==> src/rtl/ahb_pkg.sv <==
// Shared AHB-Lite types and constants for the single-master decoder/mux interconnect.
package ahb_pkg;

  typedef enum logic [1:0] {
    HT_IDLE   = 2'b00,
    HT_BUSY   = 2'b01,
    HT_NONSEQ = 2'b10,
    HT_SEQ    = 2'b11
  } htrans_t;

  localparam logic HRESP_OKAY  = 1'b0;
  localparam logic HRESP_ERROR = 1'b1;

  typedef enum logic [1:0] {
    ST_IDLE,
    ST_DATA,
    ST_ERR1,
    ST_ERR2
  } xbar_st_t;

  // Data-phase select is wide enough to hold every real slave index plus the default slave.
  localparam int DSEL_W = 5;
  localparam logic [DSEL_W-1:0] DEF_SLV = 5'd16;

endpackage

==> src/rtl/ahb_wdog_cnt.sv <==
// Saturating wait-state counter for the active data phase; pulses trip on the last allowed wait.
module ahb_wdog_cnt #(
  parameter int TIMEOUT = 256
) (
  input  logic clk,
  input  logic reset,
  input  logic clear,
  input  logic inc,
  output logic trip
);

  localparam int CW = (TIMEOUT > 2) ? $clog2(TIMEOUT) : 1;
  localparam logic [CW-1:0] LAST = CW'((TIMEOUT > 0) ? TIMEOUT - 1 : 0);

  logic [CW-1:0] cnt;

  always_ff @(posedge clk or posedge reset) begin
    if (reset) begin
      cnt <= '0;
    end else if (clear) begin
      cnt <= '0;
    end else if (inc && (cnt != '1)) begin
      cnt <= cnt + CW'(1);
    end
  end

  // TIMEOUT of zero disables the watchdog entirely.
  assign trip = (TIMEOUT > 0) && inc && (cnt == LAST);

endmodule

==> src/rtl/ahb_lite_decoder_mux.sv <==
// Single-master AHB-Lite interconnect: address decode, HSEL fan-out, response mux,
// built-in default slave and a shared wait-state watchdog that quarantines hung slaves.
module ahb_lite_decoder_mux
  import ahb_pkg::*;
#(
  parameter int NUM_SLV = 4,
  parameter int AW      = 32,
  parameter int DW      = 32,
  parameter int DEC_LSB = 12,
  parameter int DEC_W   = 4,
  parameter int TIMEOUT = 256
) (
  input  logic                  clk,
  input  logic                  reset,
  input  logic [AW-1:0]         m_haddr_i,
  input  logic [1:0]            m_htrans_i,
  input  logic                  m_hwrite_i,
  input  logic [2:0]            m_hsize_i,
  input  logic [2:0]            m_hburst_i,
  input  logic [3:0]            m_hprot_i,
  input  logic                  m_hmastlock_i,
  input  logic [DW-1:0]         m_hwdata_i,
  output logic                  m_hready_o,
  output logic                  m_hresp_o,
  output logic [DW-1:0]         m_hrdata_o,
  output logic [NUM_SLV-1:0]    s_hsel_o,
  output logic [AW-1:0]         s_haddr_o,
  output logic [1:0]            s_htrans_o,
  output logic                  s_hwrite_o,
  output logic [2:0]            s_hsize_o,
  output logic [2:0]            s_hburst_o,
  output logic [3:0]            s_hprot_o,
  output logic                  s_hmastlock_o,
  output logic [DW-1:0]         s_hwdata_o,
  output logic                  s_hreadyin_o,
  input  logic [NUM_SLV-1:0]    s_hreadyout_i,
  input  logic [NUM_SLV-1:0]    s_hresp_i,
  input  logic [NUM_SLV*DW-1:0] s_hrdata_i,
  output logic [NUM_SLV-1:0]    hung_o
);

  xbar_st_t            state, state_nx;
  logic [DSEL_W-1:0]   dsel;
  logic [NUM_SLV-1:0]  hung;
  logic [NUM_SLV-1:0]  dsel_hit;
  logic [DEC_W-1:0]    idx;
  logic                sel_valid;
  logic [DSEL_W-1:0]   target;
  logic                accept;
  logic                slv_ready;
  logic                slv_resp;
  logic [DW-1:0]       slv_rdata;
  logic                wd_inc;
  logic                wd_trip;

  assign s_haddr_o     = m_haddr_i;
  assign s_htrans_o    = m_htrans_i;
  assign s_hwrite_o    = m_hwrite_i;
  assign s_hsize_o     = m_hsize_i;
  assign s_hburst_o    = m_hburst_i;
  assign s_hprot_o     = m_hprot_i;
  assign s_hmastlock_o = m_hmastlock_i;
  assign s_hwdata_o    = m_hwdata_i;
  assign s_hreadyin_o  = m_hready_o;
  assign hung_o        = hung;

  assign idx = m_haddr_i[DEC_LSB +: DEC_W];

  // A hung slave is hidden from decode so its accesses fall through to the default slave.
  for (genvar g = 0; g < NUM_SLV; g++) begin : g_slv
    assign s_hsel_o[g] = (idx == DEC_W'(g)) && !hung[g];
    assign dsel_hit[g] = (dsel == DSEL_W'(g));
  end

  assign sel_valid = |s_hsel_o;
  assign target    = sel_valid ? DSEL_W'(idx) : DEF_SLV;
  assign accept    = m_hready_o && ((m_htrans_i == HT_NONSEQ) || (m_htrans_i == HT_SEQ));

  always_comb begin
    slv_ready = 1'b0;
    slv_resp  = HRESP_OKAY;
    slv_rdata = '0;
    for (int i = 0; i < NUM_SLV; i++) begin
      if (dsel_hit[i]) begin
        slv_ready = s_hreadyout_i[i];
        slv_resp  = s_hresp_i[i];
        slv_rdata = s_hrdata_i[i*DW +: DW];
      end
    end
  end

  always_comb begin
    m_hready_o = 1'b1;
    m_hresp_o  = HRESP_OKAY;
    m_hrdata_o = '0;
    case (state)
      ST_DATA: begin
        m_hready_o = slv_ready;
        m_hresp_o  = slv_resp;
        m_hrdata_o = slv_rdata;
      end
      ST_ERR1: begin
        m_hready_o = 1'b0;
        m_hresp_o  = HRESP_ERROR;
      end
      ST_ERR2: begin
        m_hready_o = 1'b1;
        m_hresp_o  = HRESP_ERROR;
      end
      default: ;
    endcase
  end

  assign wd_inc = (state == ST_DATA) && !slv_ready;

  ahb_wdog_cnt #(
    .TIMEOUT (TIMEOUT)
  ) u_wdog (
    .clk   (clk),
    .reset (reset),
    .clear (accept),
    .inc   (wd_inc),
    .trip  (wd_trip)
  );

  // ERR2 completes like any data phase, so a new address may be accepted during it.
  always_comb begin
    state_nx = state;
    case (state)
      ST_ERR1: state_nx = ST_ERR2;
      default: begin
        if (m_hready_o) begin
          if (accept) state_nx = sel_valid ? ST_DATA : ST_ERR1;
          else        state_nx = ST_IDLE;
        end else if (wd_trip) begin
          state_nx = ST_ERR1;
        end
      end
    endcase
  end

  always_ff @(posedge clk or posedge reset) begin
    if (reset) begin
      state <= ST_IDLE;
      dsel  <= '0;
    end else begin
      state <= state_nx;
      if (accept) dsel <= target;
    end
  end

  // Quarantine is released once the slave shows ready while it is not the active target.
  always_ff @(posedge clk or posedge reset) begin
    if (reset) begin
      hung <= '0;
    end else begin
      for (int i = 0; i < NUM_SLV; i++) begin
        if (wd_trip && dsel_hit[i])
          hung[i] <= 1'b1;
        else if (s_hreadyout_i[i] && ((state == ST_IDLE) || !dsel_hit[i]))
          hung[i] <= 1'b0;
      end
    end
  end

endmodule

==> config.mk <==
export PLATFORM = asap7
export DESIGN_NAME = ahb_lite_decoder_mux
export DESIGN_NICKNAME = d
export VERILOG_FILES = /design/src/rtl/ahb_pkg.sv /design/src/rtl/ahb_wdog_cnt.sv /design/src/rtl/ahb_lite_decoder_mux.sv
export SDC_FILE = /design/constraint.sdc
export NUM_CORES = 1
export LEC_CHECK = 0
export BUFFER_PORTS_ARGS = -buffer_cell BUFx2_ASAP7_75t_R
export CAP_MARGIN = 20
export CORE_ASPECT_RATIO = 1.75
export CORE_UTILIZATION = 39
export CORNER = BC
export CTS_CLUSTER_DIAMETER = 30
export DETAILED_ROUTE_END_ITERATION = 7
export GPL_TIMING_DRIVEN = 0
export HOLD_SLACK_MARGIN = 12.0
export PLACE_DENSITY_LB_ADDON = 0.1
export SKIP_LAST_GASP = 1
export SLEW_MARGIN = 40
export SYNTH_ARGS = -nofsm -noshare
export SYNTH_HDL_FRONTEND = slang
export SYNTH_SLANG_ARGS = --single-unit
==> constraint.sdc <==
# times in ps, capacitances in fF
create_clock -name clk -period 270 [get_ports clk]
set_input_delay 0 -clock clk [delete_from_list [all_inputs] [get_ports clk]]
set_output_delay 0 -clock clk [all_outputs]
set_load 0.5 [all_outputs]
Word-level counts from Yosys, hierarchy flattened
Index checks and enable logic that the tools add are counted.

Bits in registers: 19. Input port bits: 216. Output and inout bits: 121. Word-level logic and storage cells: 93.

Add/subtract/negate cells: 1. Equality and inequality tests: 13. Muxes and demuxes: 31. Reductions and logical operators: 41.

Operators with widths (count): 32-bit 2-to-1 mux (5); 1-bit logical AND (16); 1-bit 2-to-1 mux (16); 8-bit 2-to-1 mux (2); 5-bit by 2-bit == test with 1-bit output, second input constant (2); 2-bit 2-to-1 mux (5); 2-bit nonzero test (5); 1-bit logical NOT (9); 8-bit by 1-bit adder with 8-bit output, second input constant (1); 2-bit == test, second input constant (4); 4-bit by 2-bit == test with 1-bit output, second input constant (2); 8-bit == test, second input constant (1); 8-bit != test, second input constant (1); 5-bit by 1-bit == test with 1-bit output, second input constant (1); 5-bit logical NOT (1); 1-bit logical OR (5); 5-bit 2-to-1 mux (1); 4-bit by 1-bit == test with 1-bit output, second input constant (1); 4-bit logical NOT (1); 1-bit one-hot mux with 2 select lines (2); 4-bit OR reduction (1); 3-bit nonzero test (1); 2-bit by 1-bit == test with 1-bit output, second input constant (1); 2-bit logical NOT (1); 2-bit OR reduction (1).

Depth between registers and ports, before layout
Gate-level depths: netlist (run 1).

Depth in word-level cells: 11. Gate-level depth with buffers: 7. Gate-level depth less buffers: 5.

Hierarchy
A second synthesis (run 1) with hierarchy kept.

Cells, all modules: 325. Area total of the unflattened synthesis: 34.700 µm².

Modules (own cells, without submodules): ahb_lite_decoder_mux (instances 1, cells each 283, area an instance 28.358 µm², sequential area each 3.412 µm²); ahb_wdog_cnt (instances 1, cells each 42, area an instance 6.342 µm², sequential area each 3.033 µm²).

Worst setup path after synthesis (run 1)
OpenSTA, ideal clock, no wires.

Kind: register -> register. From: register state[0]. To: register u_wdog.cnt[6]. Library setup time: 14.8 ps. Arrival time: 173.2 ps. Data required time: 255.2 ps. Setup slack: 82.0 ps. Stages on the path, launching flop included: 7. Path buffers: 1. Period minus slack after synthesis: 188.0 ps. Cell sequence: DFFASRHQNx1 -> INVx1 -> AND2x2 -> BUFx2 -> AND3x1 -> AND5x1 -> OA211x2.

Cells in the longest elaborated chain, start to end: 4. Elaborated cells on any way between the ends: 8. Classes of those cells: eq/ne (2); mux (2); reduce/logical (4).

RTL lines: start, declared (RTL line ahb_lite_decoder_mux.sv:42) `xbar_st_t state, state_nx;`; start signal, assigned (RTL line ahb_lite_decoder_mux.sv:147) `state <= state_nx;`; 2-bit == test / 2-bit by 1-bit == test with 1-bit output (equally long branches) (RTL line ahb_lite_decoder_mux.sv:96, ahb_lite_decoder_mux.sv:114); 1-bit one-hot mux with 2 select lines / 1-bit logical AND (equally long branches) (RTL line ahb_lite_decoder_mux.sv:96, ahb_lite_decoder_mux.sv:114); 1-bit logical AND, on equally long branches (RTL line ahb_lite_decoder_mux.sv:77, ahb_wdog_cnt.sv:22); 8-bit 2-to-1 mux / 2-bit nonzero test (equally long branches); end signal, assigned (RTL line ahb_wdog_cnt.sv:23) `cnt <= cnt + CW'(1);`; end, declared (RTL line ahb_wdog_cnt.sv:15) `logic [CW-1:0] cnt;`.

Several ways; a longest one is shown, not always the timed one. A chain may end at the register's enable or synchronous reset.

Worst setup path in the final report (run 1)
From: register dsel[0]. To: output s_hreadyin_o.

Cells in the longest elaborated chain, start to end: 6. Elaborated cells on any way between the ends: 9. Classes of those cells: eq/ne (3); mux (5); reduce/logical (1).

RTL lines: start, declared (RTL line ahb_lite_decoder_mux.sv:43) `logic [DSEL_W-1:0] dsel;`; start signal, assigned (RTL line ahb_lite_decoder_mux.sv:148) `if (accept) dsel <= target;`; 5-bit logical NOT (RTL line ahb_lite_decoder_mux.sv:72) `assign dsel_hit[g] = (dsel == DSEL_W'(g));`; 1-bit 2-to-1 mux (3 in series) (RTL line ahb_lite_decoder_mux.sv:84) `if (dsel_hit[i]) begin`; 1-bit 2-to-1 mux * (RTL line ahb_lite_decoder_mux.sv:84); 1-bit one-hot mux with 2 select lines * (RTL line ahb_lite_decoder_mux.sv:96) `case (state)`; end, declared (RTL line ahb_lite_decoder_mux.sv:35) `output logic s_hreadyin_o,`.

Mark *: on every way between the ends. The rest lies on a longest branch, timed or not.

==> results.ini, run 1 <==
[cts]
cts_max_path_buffers = 2
cts-root-buf = BUFx4
cts.clk_slew.worst_paths_ps = 15
htree_levels = 1
ctsResizeCount = 0
numCtsBuffers = 3
cts.sinks = 17
clock_latency_ps = 38
cts_tree = built

[min_path]
hold_path_class = input pin to flop
whs_path_depth = 4

[power_and_ir_drop]
irDropWorstVdd_uv = 3540
p_total_w = 0.000643
p_per_area_nw_per_um2 = 10700
p_leak_nw = 35.2

[floorplanning]
start_util_pct = 40.3
die-area_um2 = 137
die_y_um = 14.7
coreArea_um2 = 89.9
ios = 337
row_count = 46
die-width_um = 9.28

[logic_synthesis]
syn_avg_cell_area_um2 = 0.109
yosys.cell_types.count = 28
synth_warnings = 1
ys_seq_elements = 17
synth_seq_area_share_pct = 17.8
synth.cell_area_um2 = 36.2
netlist_instances = 333

[sta]
clock.fmax_ghz = 4.33
tightestPinTransition_ps = 58.1
period_share_pct = 85.6
finalSetupTns_ps = 0
period_needed_ps = 231
grt_setup_unrepaired = false
setup_viol_count_final = 0
relSlewSlack_pct = 81.8
maxSlewViolCount = 0
fin_skew_ps = 1.61
hold_viol_final = 0

[place]
place_inst = 704
hpwlAfterDp_um = 1390
gp_congestion = 0.593
numPortBuffers = 263

[setup_path]
end_kind = output pin
cp_common_cell = BUFx2
worstPathMaxFanout = 10
startpoint_type = flop
required_ps = 270
crit_slowest_cell = DFFASRHQNx1
critPathMaxStageDelay_ps = 43
rr_worst_depth = 8
cp_cell_sequence = BUFx6f > AND3x4 > NAND2x2 > OAI21x1 > OA21x2 > BUFx2 > BUFx2 > BUFx2
critPathKind = flop to output pin
arrival_ps = 231

[global_routing]
grt_use_total_pct = 13.1
grt_max_degree = 18
grt_pass1_vias = 4478
grt_pass1_wl_um = 2260
overflow = 0

[detailed_routing]
wirelength_um = 1560
routedWlPerCell_um = 2.16
wl_m2_um = 450
viasPerCell = 6.19
route.m4.wl_um = 270
vias = 4476
drt-initial-drc-count = 13
drtAntennaViolNets = 0
drc = 0
routed-wl-m3_um = 663
drtPass1Iterations = 3

[finish]
layout.cells.non_filler = 723
layout-drive-gt1-share_pct = 69.7
final_nets = 848
final_cell_mix = BUFx2, AO22x1, OA21x2
mostFrequentLayoutCell = BUFx2
area_growth_pct = 66.3
diodes = 0

[outcome]
outcome = finished clean

[run]
maxCapViolations = 0

[routing by layer]
| layer | share of wire [%] | global-route usage, % | vias up |
|---|---|---|---|
| M4 | 17 | 7.46 | 174 |
| M5 | 11 | 7.09 | 0 |
| M7 | 0 | 0 | - |
| M3 | 42 | 25.6 | 484 |
| M6 | 0 | 0 | 0 |
| M1 | - | - | 1705 |
| M2 | 29 | 24.1 | 2113 |
[cells by family (layout without fill, tap and decap cells)]
group	Yosys count	after routing	share of synthesized area [%]
flops	17	17	17.8
compound gates	132	132	42.9
buf+inv	125	407	23.5
simple gates	58	58	15.7
other cells	1	17	0.121
[critical path: cells and delay by family (launching register included)]
family	cells	cell delay (ps)
buf+inv	4	64
simple gates	2	34
compound gates	2	48
flops	1	43
[area by class of cell]
class | count | area [um2]
fill | 563 | 29.6
multi-input combinational | 190 | 21.2
timing repair buffer | 278 | 20.3
buffer | 99 | 7.36
sequential | 17 | 6.44
tap | 92 | 2.68
inverter | 26 | 1.14
tie | 17 | 0.744
clock buffer | 4 | 0.379
[synth_stat cells]
cell type / number / area, um2
OA21x2: 35 / 3.57
AND3x1: 15 / 1.31
OAI21x1: 2 / 0.233
OR4x1: 1 / 0.102
NAND3x1: 1 / 0.160
OR3x1: 3 / 0.262
TIEHIx1: 1 / 0.0437
AND5x1: 2 / 0.233
BUFx6f: 2 / 0.292
AO21x1: 17 / 1.49
NAND2x1: 8 / 0.700
BUFx2: 97 / 7.07
INVx1: 26 / 1.14
AO31x2: 1 / 0.233
AOI22x1: 1 / 0.146
AO22x1: 69 / 9.05
NAND2x2: 2 / 0.292
OA211x2: 5 / 0.583
OR3x2: 1 / 0.102
AND3x4: 1 / 0.204
AND4x1: 2 / 0.204
NOR2x1: 3 / 0.262
AOI21x1: 2 / 0.233
OR5x1: 4 / 0.467
DFFASRHQNx1: 17 / 6.44
AND2x2: 11 / 0.962
NOR3x1: 1 / 0.160
OR2x2: 3 / 0.262
[timing repair]
action | in CTS | in global routing
setup buffers | 0 | 0
hold buffers | 15 | 0
endpoints found under the hold margin | 28 | 0
endpoints found under the setup margin | 0 | 0
[registers in the layout, summed over array words and instances, names as in the netlist]
name	flops
u_wdog.cnt	8
hung_o	4
dsel	3
state	2
[metrics by stage]
step	hold WS, ps	utilization (%)	area (um2)	setup WS [ps]
2_1_floorplan	-4.54	-	36.9	82.0
3_3_place_gp	12.1	65.4	58.8	70.6
3_5_place_dp	12.6	65.4	58.8	70.0
4_1_cts	15.2	67.0	60.2	39.8
5_1_grt	15.0	67.0	60.2	31.3
6_report	15.3	67.0	60.2	38.8
[worst paths after layout]
| kind | to | startpoint | slack [ps] |
|---|---|---|---|
| worst min register to register | dsel[4] | dsel[4] | 51 |
| max in group asynchronous | dsel[4] | reset | 236 |
| worst max register to register | u_wdog.cnt[7] | dsel[0] | 67 |
| worst min-delay path | dsel[1] | m_haddr_i[13] | 15 |
| min in group asynchronous | u_wdog.cnt[0] | reset | 19 |
| worst max-delay path | s_hreadyin_o | dsel[0] | 39 |
[power breakdown]
| part | internal [W] | total (W) | switching, W |
|---|---|---|---|
| registers | 0.0000911 | 0.000107 | 0.0000160 |
| clock network | 0.0000314 | 0.0000607 | 0.0000293 |
| logic | 0.000251 | 0.000475 | 0.000224 |
| total | 0.000374 | 0.000643 | 0.000270 |
(Power assumes the default switching activity.)
==> inputs of run 2 (changes only) <==
Settings changed: CORE_UTILIZATION 39 to 38, SLEW_MARGIN 40 to 10, SYNTH_HIERARCHICAL set to 1, SYNTH_MINIMUM_KEEP_SIZE set to 0.
==> run 2 against run 1 <==
Effect of this change: clock-buffer cell count did not move; non-clock buffer count rose by 21; global-route usage rose by 0.12 points; critical path depth rose by 3; total power rose by 16%; register-to-register slack got worse by 56 ps; clock skew fell by 0.083 ps; via count rose by 3.4%; utilization rose by 0.54 points; first-iteration DRC count rose to 7.0 times the previous value; critical endpoint is now hung_o[1]; largest cell class unchanged.
==> results.ini, run 2 <==
[outcome]
outcome = finished clean

[logic_synthesis]
yosys.cell_types.count = 29  ; +3.6%
ys.flop_type = DFFASRHQNx1
synth_seq_area_share_pct = 18.6  ; +0.78 points
ys_seq_elements = 17  ; unchanged
async_reset_ff_share_pct = 100  ; unchanged
netlist_top_cells_area = AO32x1, BUFx2, DFFASRHQNx1, OA21x2, AND2x2
synth_most_common_cell = BUFx2
synth_warnings = 33  ; +32
synth_top_area_share_pct = 23.5  ; -1.5 points
yosys-top-cells-count = BUFx2, AO32x1, OA21x2, INVx1, DFFASRHQNx1
yosysTopAreaCell = AO32x1
synth.cell_area_um2 = 34.7  ; -4.2%
netlist_instances = 325  ; -2.4%
syn_avg_cell_area_um2 = 0.107  ; -1.8%

[detailed_routing]
drtAntennaViolNets = 0  ; unchanged
routed-wl-m3_um = 661  ; -0.30%
route.m4.wl_um = 268  ; -0.74%
drt-initial-drc-count = 91  ; +78
viasPerCell = 6.33  ; +2.2%
wirelength_um = 1550  ; -1.0%
wl_m2_um = 469  ; +4.2%
drtPass1Iterations = 4  ; +1
routedWlPerCell_um = 2.11  ; -2.1%
vias = 4627  ; +3.4%
drc = 0  ; unchanged

[power_and_ir_drop]
power.switching_w = 0.000319  ; +18%
p_comb_share_pct = 73.5  ; -0.4 points
intPower_w = 0.000431  ; +15%
p_per_area_nw_per_um2 = 12400  ; +16%
p_total_w = 0.000749  ; +16%
p_sw_share_pct = 42.5  ; +0.60 points
p_leak_nw = 36.2  ; +2.8%
clkPwrFrac_pct = 11.1  ; +1.7 points
seq_power_share_pct = 15.4  ; -1.3 points
irDropWorstVdd_uv = 4210  ; +19%

[cts]
cts.clk_slew.worst_paths_ps = 15  ; about the same
cts-root-buf = BUFx4
cts.sinks = 17  ; unchanged
cts_tree = built
clock_latency_ps = 38  ; about the same
numCtsBuffers = 3  ; unchanged
htree_levels = 1  ; unchanged
cts_max_path_buffers = 2  ; unchanged

[sta]
period_needed_ps = 259  ; +27.5 ps
grt_setup_unrepaired = false
hold-worst-slack_ps = 12.6  ; -2.67 ps
maxSlewViolCount = 0  ; unchanged
fin_skew_ps = 1.53  ; -0.0832 ps
clock.fmax_ghz = 3.87  ; -11%
setup_viol_count_final = 0  ; unchanged
tightestPinTransition_ps = 55.1  ; -3.04 ps
relSlewSlack_pct = 82.8  ; +0.95 points
period_share_pct = 95.8  ; +10 points
hold_viol_final = 0  ; unchanged

[setup_path]
critPathMaxStageDelay_ps = 51  ; +9 ps
startpoint_type = flop
end_kind = flop
cp_common_cell = INVx1
cp_cell_sequence = INVx1 > AND2x2 > AO211x2 > INVx2 > INVx1 > OR5x1 > OR3x1 > INVx1 > INVx2 > OAI21x1 > AO32x1
critPathKind = flop to flop
crit_slowest_cell = DFFASRHQNx1
worstPathMaxFanout = 5  ; -5
required_ps = 296  ; +26 ps
arrival_ps = 285  ; +54 ps

[global_routing]
grt_max_degree = 11  ; -7
grt_use_total_pct = 13.2  ; +0.12 points
grt_pass1_vias = 4667  ; +4.2%
overflow = 0  ; unchanged
grt_pass1_wl_um = 2290  ; +1.5%

[finish]
largest_register_ffs = 8  ; unchanged
final_cell_mix = BUFx2, AO32x1, OA21x2
diodes = 0  ; unchanged
layout-drive-gt1-share_pct = 72.8  ; +3.0 points
area_growth_pct = 73.7
mostFrequentLayoutCell = BUFx2
final_nets = 856  ; +0.94%
fillers = 559  ; -0.71%
regMostFlops = u_wdog/cnt

[place]
numPortBuffers = 263  ; unchanged
hpwlAfterDp_um = 1340  ; -3.6%
gp_congestion = 0.627  ; +5.6%

[floorplanning]
row_count = 46  ; unchanged
die-width_um = 9.22  ; -0.66%
die_y_um = 14.6  ; -0.73%
coreArea_um2 = 89.2  ; -0.75%
die-area_um2 = 135  ; -1.4%
ios = 337  ; unchanged
start_util_pct = 38.9  ; -1.4 points

[min_path]
hold_path_class = input pin to flop

[run]
maxCapViolations = 0  ; unchanged

-- run 2: cell types whose count changed in the layout (fill, tap and decap cells not counted), sizes merged, moves of 2 or more --
cell,previous run,this run
OR5,4,2
OAI21,2,4
AO22,69,1
AO21,17,10
AOI21,2,6
AND2,11,16
BUF,381,402
AND3,16,9
AO32,0,70
OA211,5,1
NAND2,10,3
XNOR2,0,2
-- run 2: timing repair --
action / 4_1_cts / 5_1_grt
pin swaps: 2 / 1
endpoints found under the setup margin: 6 / 4
cloned: 0 / 0
hold endpoints to repair: 26 / 0
resized for setup: 1 / 0
setup buffers: 4 / 3
hold buffers: 25 / 0
-- run 2: final timing paths --
| path | start | to | slack [ps] | cells past startpoint |
|---|---|---|---|---|
| min | s_hreadyout_i[3] | hung_o[3] | 13 | 6 |
| min reg2reg | u_wdog/cnt[3] | u_wdog/cnt[3] | 44 | 1 |
| max reg2reg | dsel[0] | hung_o[1] | 11 | 11 |
| max | dsel[0] | hung_o[1] | 11 | 11 |
| max in group asynchronous | reset | u_wdog/cnt[0] | 233 | 7 |
| min in group asynchronous | reset | state[1] | 21 | 6 |
-- run 2: cell type report --
class,instances,area [um2],area share [%]
buffer,103,7.51,12.5
inverter,27,1.21,2.01
tap,92,2.68,4.45
clock buffer,4,0.539,0.895
timing repair buffer,295,21.6,35.8
tie,17,0.744,1.23
sequential,17,6.44,10.7
multi-input combinational,176,19.5,32.4
-- run 2: power groups by stage --
stage / Combinational [W] / Sequential [W] / Clock (W)
2_1_floorplan: 0.000358 / 0.000116 / 0
3_3_place_gp: 0.000508 / 0.000119 / 0
3_5_place_dp: 0.000511 / 0.000120 / 0
4_1_cts: 0.000538 / 0.000116 / 0.0000834
5_1_grt: 0.000573 / 0.000118 / 0.0000862
6_report: 0.000550 / 0.000116 / 0.0000832
-- run 2: through the flow --
| stage | util, % | setup WS [ps] | area [um2] | setup TNS (ps) | std cells |
|---|---|---|---|---|---|
| 5_1_grt | 67.6 | 4.13 | 60.3 | 0 | 731 |
| 3_3_place_gp | 64.2 | -15.1 | 57.3 | -58.4 | 695 |
| 4_1_cts | 67.3 | 1.64 | 60.0 | 0 | 728 |
| 6_report | 67.6 | 11.4 | 60.3 | 0 | 731 |
| 2_1_floorplan | - | 0.636 | 35.4 | 0 | 340 |
| 3_5_place_dp | 64.2 | -17.0 | 57.3 | -67.9 | 695 |
-- run 2: worst max-delay path: cells and delay by family (launching register included) --
family,cells,cell delay [ps]
buffers and inverters,5,62
DFF,1,51
and+or+nand+nor,3,81
AOI/OAI and AO/OA,3,49
-- run 2: logic make-up (layout without fill, tap and decap cells) --
group	Yosys count	after routing	share of synthesized area, %
AND/OR/NAND/NOR	45	45	13.1
XOR/XNOR	2	2	1.01
AO/OA/AOI/OAI	129	129	42.1
flip-flops	17	17	18.6
other	2	17	0.252
buffers and inverters	130	429	25.0
-- run 2: per-layer routing --
metal | share of wire (%) | track usage (%)
M5 | 9.5 | 6.80
M7 | 0 | 0
M4 | 17 | 8.00
M3 | 43 | 24.7
M2 | 30 | 25.6
M6 | 0 | 0
==> inputs of run 3 (changes only) <==
Settings changed: CORE_UTILIZATION 38 to 32.
Clock period 270 ps to 210 ps, I/O delays scaled along.
==> run 3 against run 2 <==
Effect of this change: largest power group unchanged; total power increased by 48%; combinational power rose by 55%; clock-buffer cell count is the same; the flow now finishes with violations (negative setup slack).
==> results.ini, run 3 (synthesis gave the netlist of run 2 again) <==
[outcome]
outcome = finished, violations left
violations = negative setup slack

[cts]
cts.sinks = 17  ; unchanged
cts_max_path_buffers = 2  ; unchanged
clock_latency_ps = 39  ; about the same
cts.clk_slew.worst_paths_ps = 16  ; about the same
cts-root-buf = BUFx4
cts_tree = built
numCtsBuffers = 3  ; unchanged
htree_levels = 1  ; unchanged

[floorplanning]
coreArea_um2 = 106  ; +19%
start_util_pct = 32.8  ; -6.1 points
die-width_um = 9.87  ; +7.0%
die_y_um = 15.8  ; +7.7%
row_count = 50  ; +8.7%
ios = 337  ; unchanged
die-area_um2 = 156  ; +15%

[finish]
finish.utilization_pct = 60.1  ; -7.5 points
diodes = 0  ; unchanged
layout-drive-gt1-share_pct = 75.0  ; +2.2 points
final_cell_area_um2 = 63.5  ; +5.4%
regMostFlops = u_wdog/cnt
final_nets = 873  ; +2.0%
mostFrequentLayoutCell = BUFx2
area_growth_pct = 83.1
final_cell_mix = BUFx2, AO32x1, OA21x2
largest_register_ffs = 8  ; unchanged

[setup_path]
ff2ff_setup_slack_ps = -31  ; -42 ps
end_kind = flop
reg2reg_from = dsel[4]
critPathKind = flop to flop
worstPathMaxFanout = 4  ; -1
rr_worst_depth = 11  ; unchanged
regToRegEndpoint = hung_o[3]
arrival_ps = 266  ; -18 ps
required_ps = 235  ; -61 ps
startpoint_type = flop
cp-startpoint = dsel[4]

[detailed_routing]
drc = 0  ; unchanged
drt-initial-drc-count = 156  ; +71%
vias = 4811  ; +4.0%
drtPass1Iterations = 3  ; -1
wirelength_um = 1650  ; +6.9%
viasPerCell = 6.36  ; +0.54%
routedWlPerCell_um = 2.19  ; +3.3%
drtAntennaViolNets = 0  ; unchanged

[sta]
hold-worst-slack_ps = 12.1  ; -0.559 ps
hold_viol_final = 0  ; unchanged
layout_setup_ws_ps = -31.1  ; -42.4 ps
clock.fmax_ghz = 4.15  ; +7.3%
fin_skew_ps = 2.12  ; +0.589 ps
maxSlewViolCount = 0  ; unchanged
tightestPinTransition_ps = 58.7  ; +3.62 ps
period_needed_ps = 241  ; -17.6 ps
relSlewSlack_pct = 81.7  ; -1.1 points
grt_setup_unrepaired = true
setup_viol_count_final = 46  ; +46
period_share_pct = 115  ; +19 points

[power_and_ir_drop]
seq_power_share_pct = 13.5  ; -1.9 points
p_leak_nw = 40.3  ; +11%
intPower_w = 0.000663  ; +54%
power.switching_w = 0.000446  ; +40%
p_total_w = 0.00111  ; +48%
p_sw_share_pct = 40.2  ; -2.3 points
p_comb_share_pct = 76.7  ; +3.2 points
p_per_area_nw_per_um2 = 17500  ; +40%
irDropWorstVdd_uv = 4910  ; +17%
clkPwrFrac_pct = 9.8  ; -1.3 points

[min_path]
hold_start = m_htrans_i[1]
hold_path_class = input pin to flop
whs_path_depth = 6  ; unchanged
min_to = state[1]

[global_routing]
grt_pass1_wl_um = 2400  ; +4.8%
grt_max_degree = 11  ; unchanged
grt_pass1_vias = 4760  ; +2.0%
grt_use_total_pct = 12.1  ; -1.1 points
overflow = 0  ; unchanged

[place]
gp_congestion = 0.613  ; -2.2%
hpwlAfterDp_um = 1410  ; +5.1%
place_area_um2 = 57.6  ; +0.51%
numPortBuffers = 263  ; unchanged

[run]
maxCapViolations = 0  ; unchanged

==> run 3: repair_timing <==
item	4_1_cts	5_1_grt
setup buffers	7	15
pin swaps	7	10
cloned	0	3
gates resized for setup	19	39
setup endpoints to repair	48	49
hold buffers	24	2
hold endpoints to repair	26	1
==> run 3: routing by layer <==
layer / wire (um) / global-route usage (%)
M2: 483 / 23.3
M3: 726 / 23.2
M4: 267 / 6.38
M5: 173 / 6.49
M6: 0 / 0
M7: 0 / 0
==> run 3: layout make-up <==
cell class | instances | area, um2
Inverter | 27 | 1.34
Sequential cell | 17 | 6.44
Multi-Input combinational cell | 176 | 19.8
Timing Repair Buffer | 312 | 23.4
Tie cell | 17 | 0.744
Tap cell | 100 | 2.92
Clock buffer | 4 | 0.539
Buffer | 103 | 8.28
Fill cell | 667 | 42.2
==> run 3: power groups by stage <==
stage          Sequential, W  Clock [W]  Combinational [W]
6_report            0.000149   0.000109           0.000851
5_1_grt             0.000152   0.000113           0.000886
3_3_place_gp        0.000153          0           0.000658
4_1_cts             0.000149   0.000109           0.000732
3_5_place_dp        0.000154          0           0.000662
2_1_floorplan       0.000150          0           0.000463
==> run 3: how the worst max path moves through the flow <==
stage                     slack [ps]  depth (start not counted)        end
after floorplan                  -47                         11  hung_o[0]
after global placement           -62                         11  hung_o[3]
after detailed placement         -62                         11  hung_o[2]
after CTS                        -35                         11  hung_o[3]
after global routing             -37                         11  hung_o[3]
final                            -31                         11  hung_o[3]
==> run 3: through the flow <==
step	TNS, ps	worst slack [ps]	cells
after floorplan	-276	-46.9	340
after global placement	-424	-61.8	703
after detailed placement	-435	-62.1	703
after CTS	-374	-35.4	738
after global routing	-820	-37.3	756
final	-474	-31.1	756
==> run 3: critical path, cell delays in order, from the launching register on <==
cell	delay [ps]
DFFASRHQNx1	52
AND2x4	22
AO31x2	13
AO211x2	20
INVx2	8
INVx2	5
OR5x1	35
OR3x1	24
INVx2	9
INVx3	9
OAI21x1	6
AO32x1	20
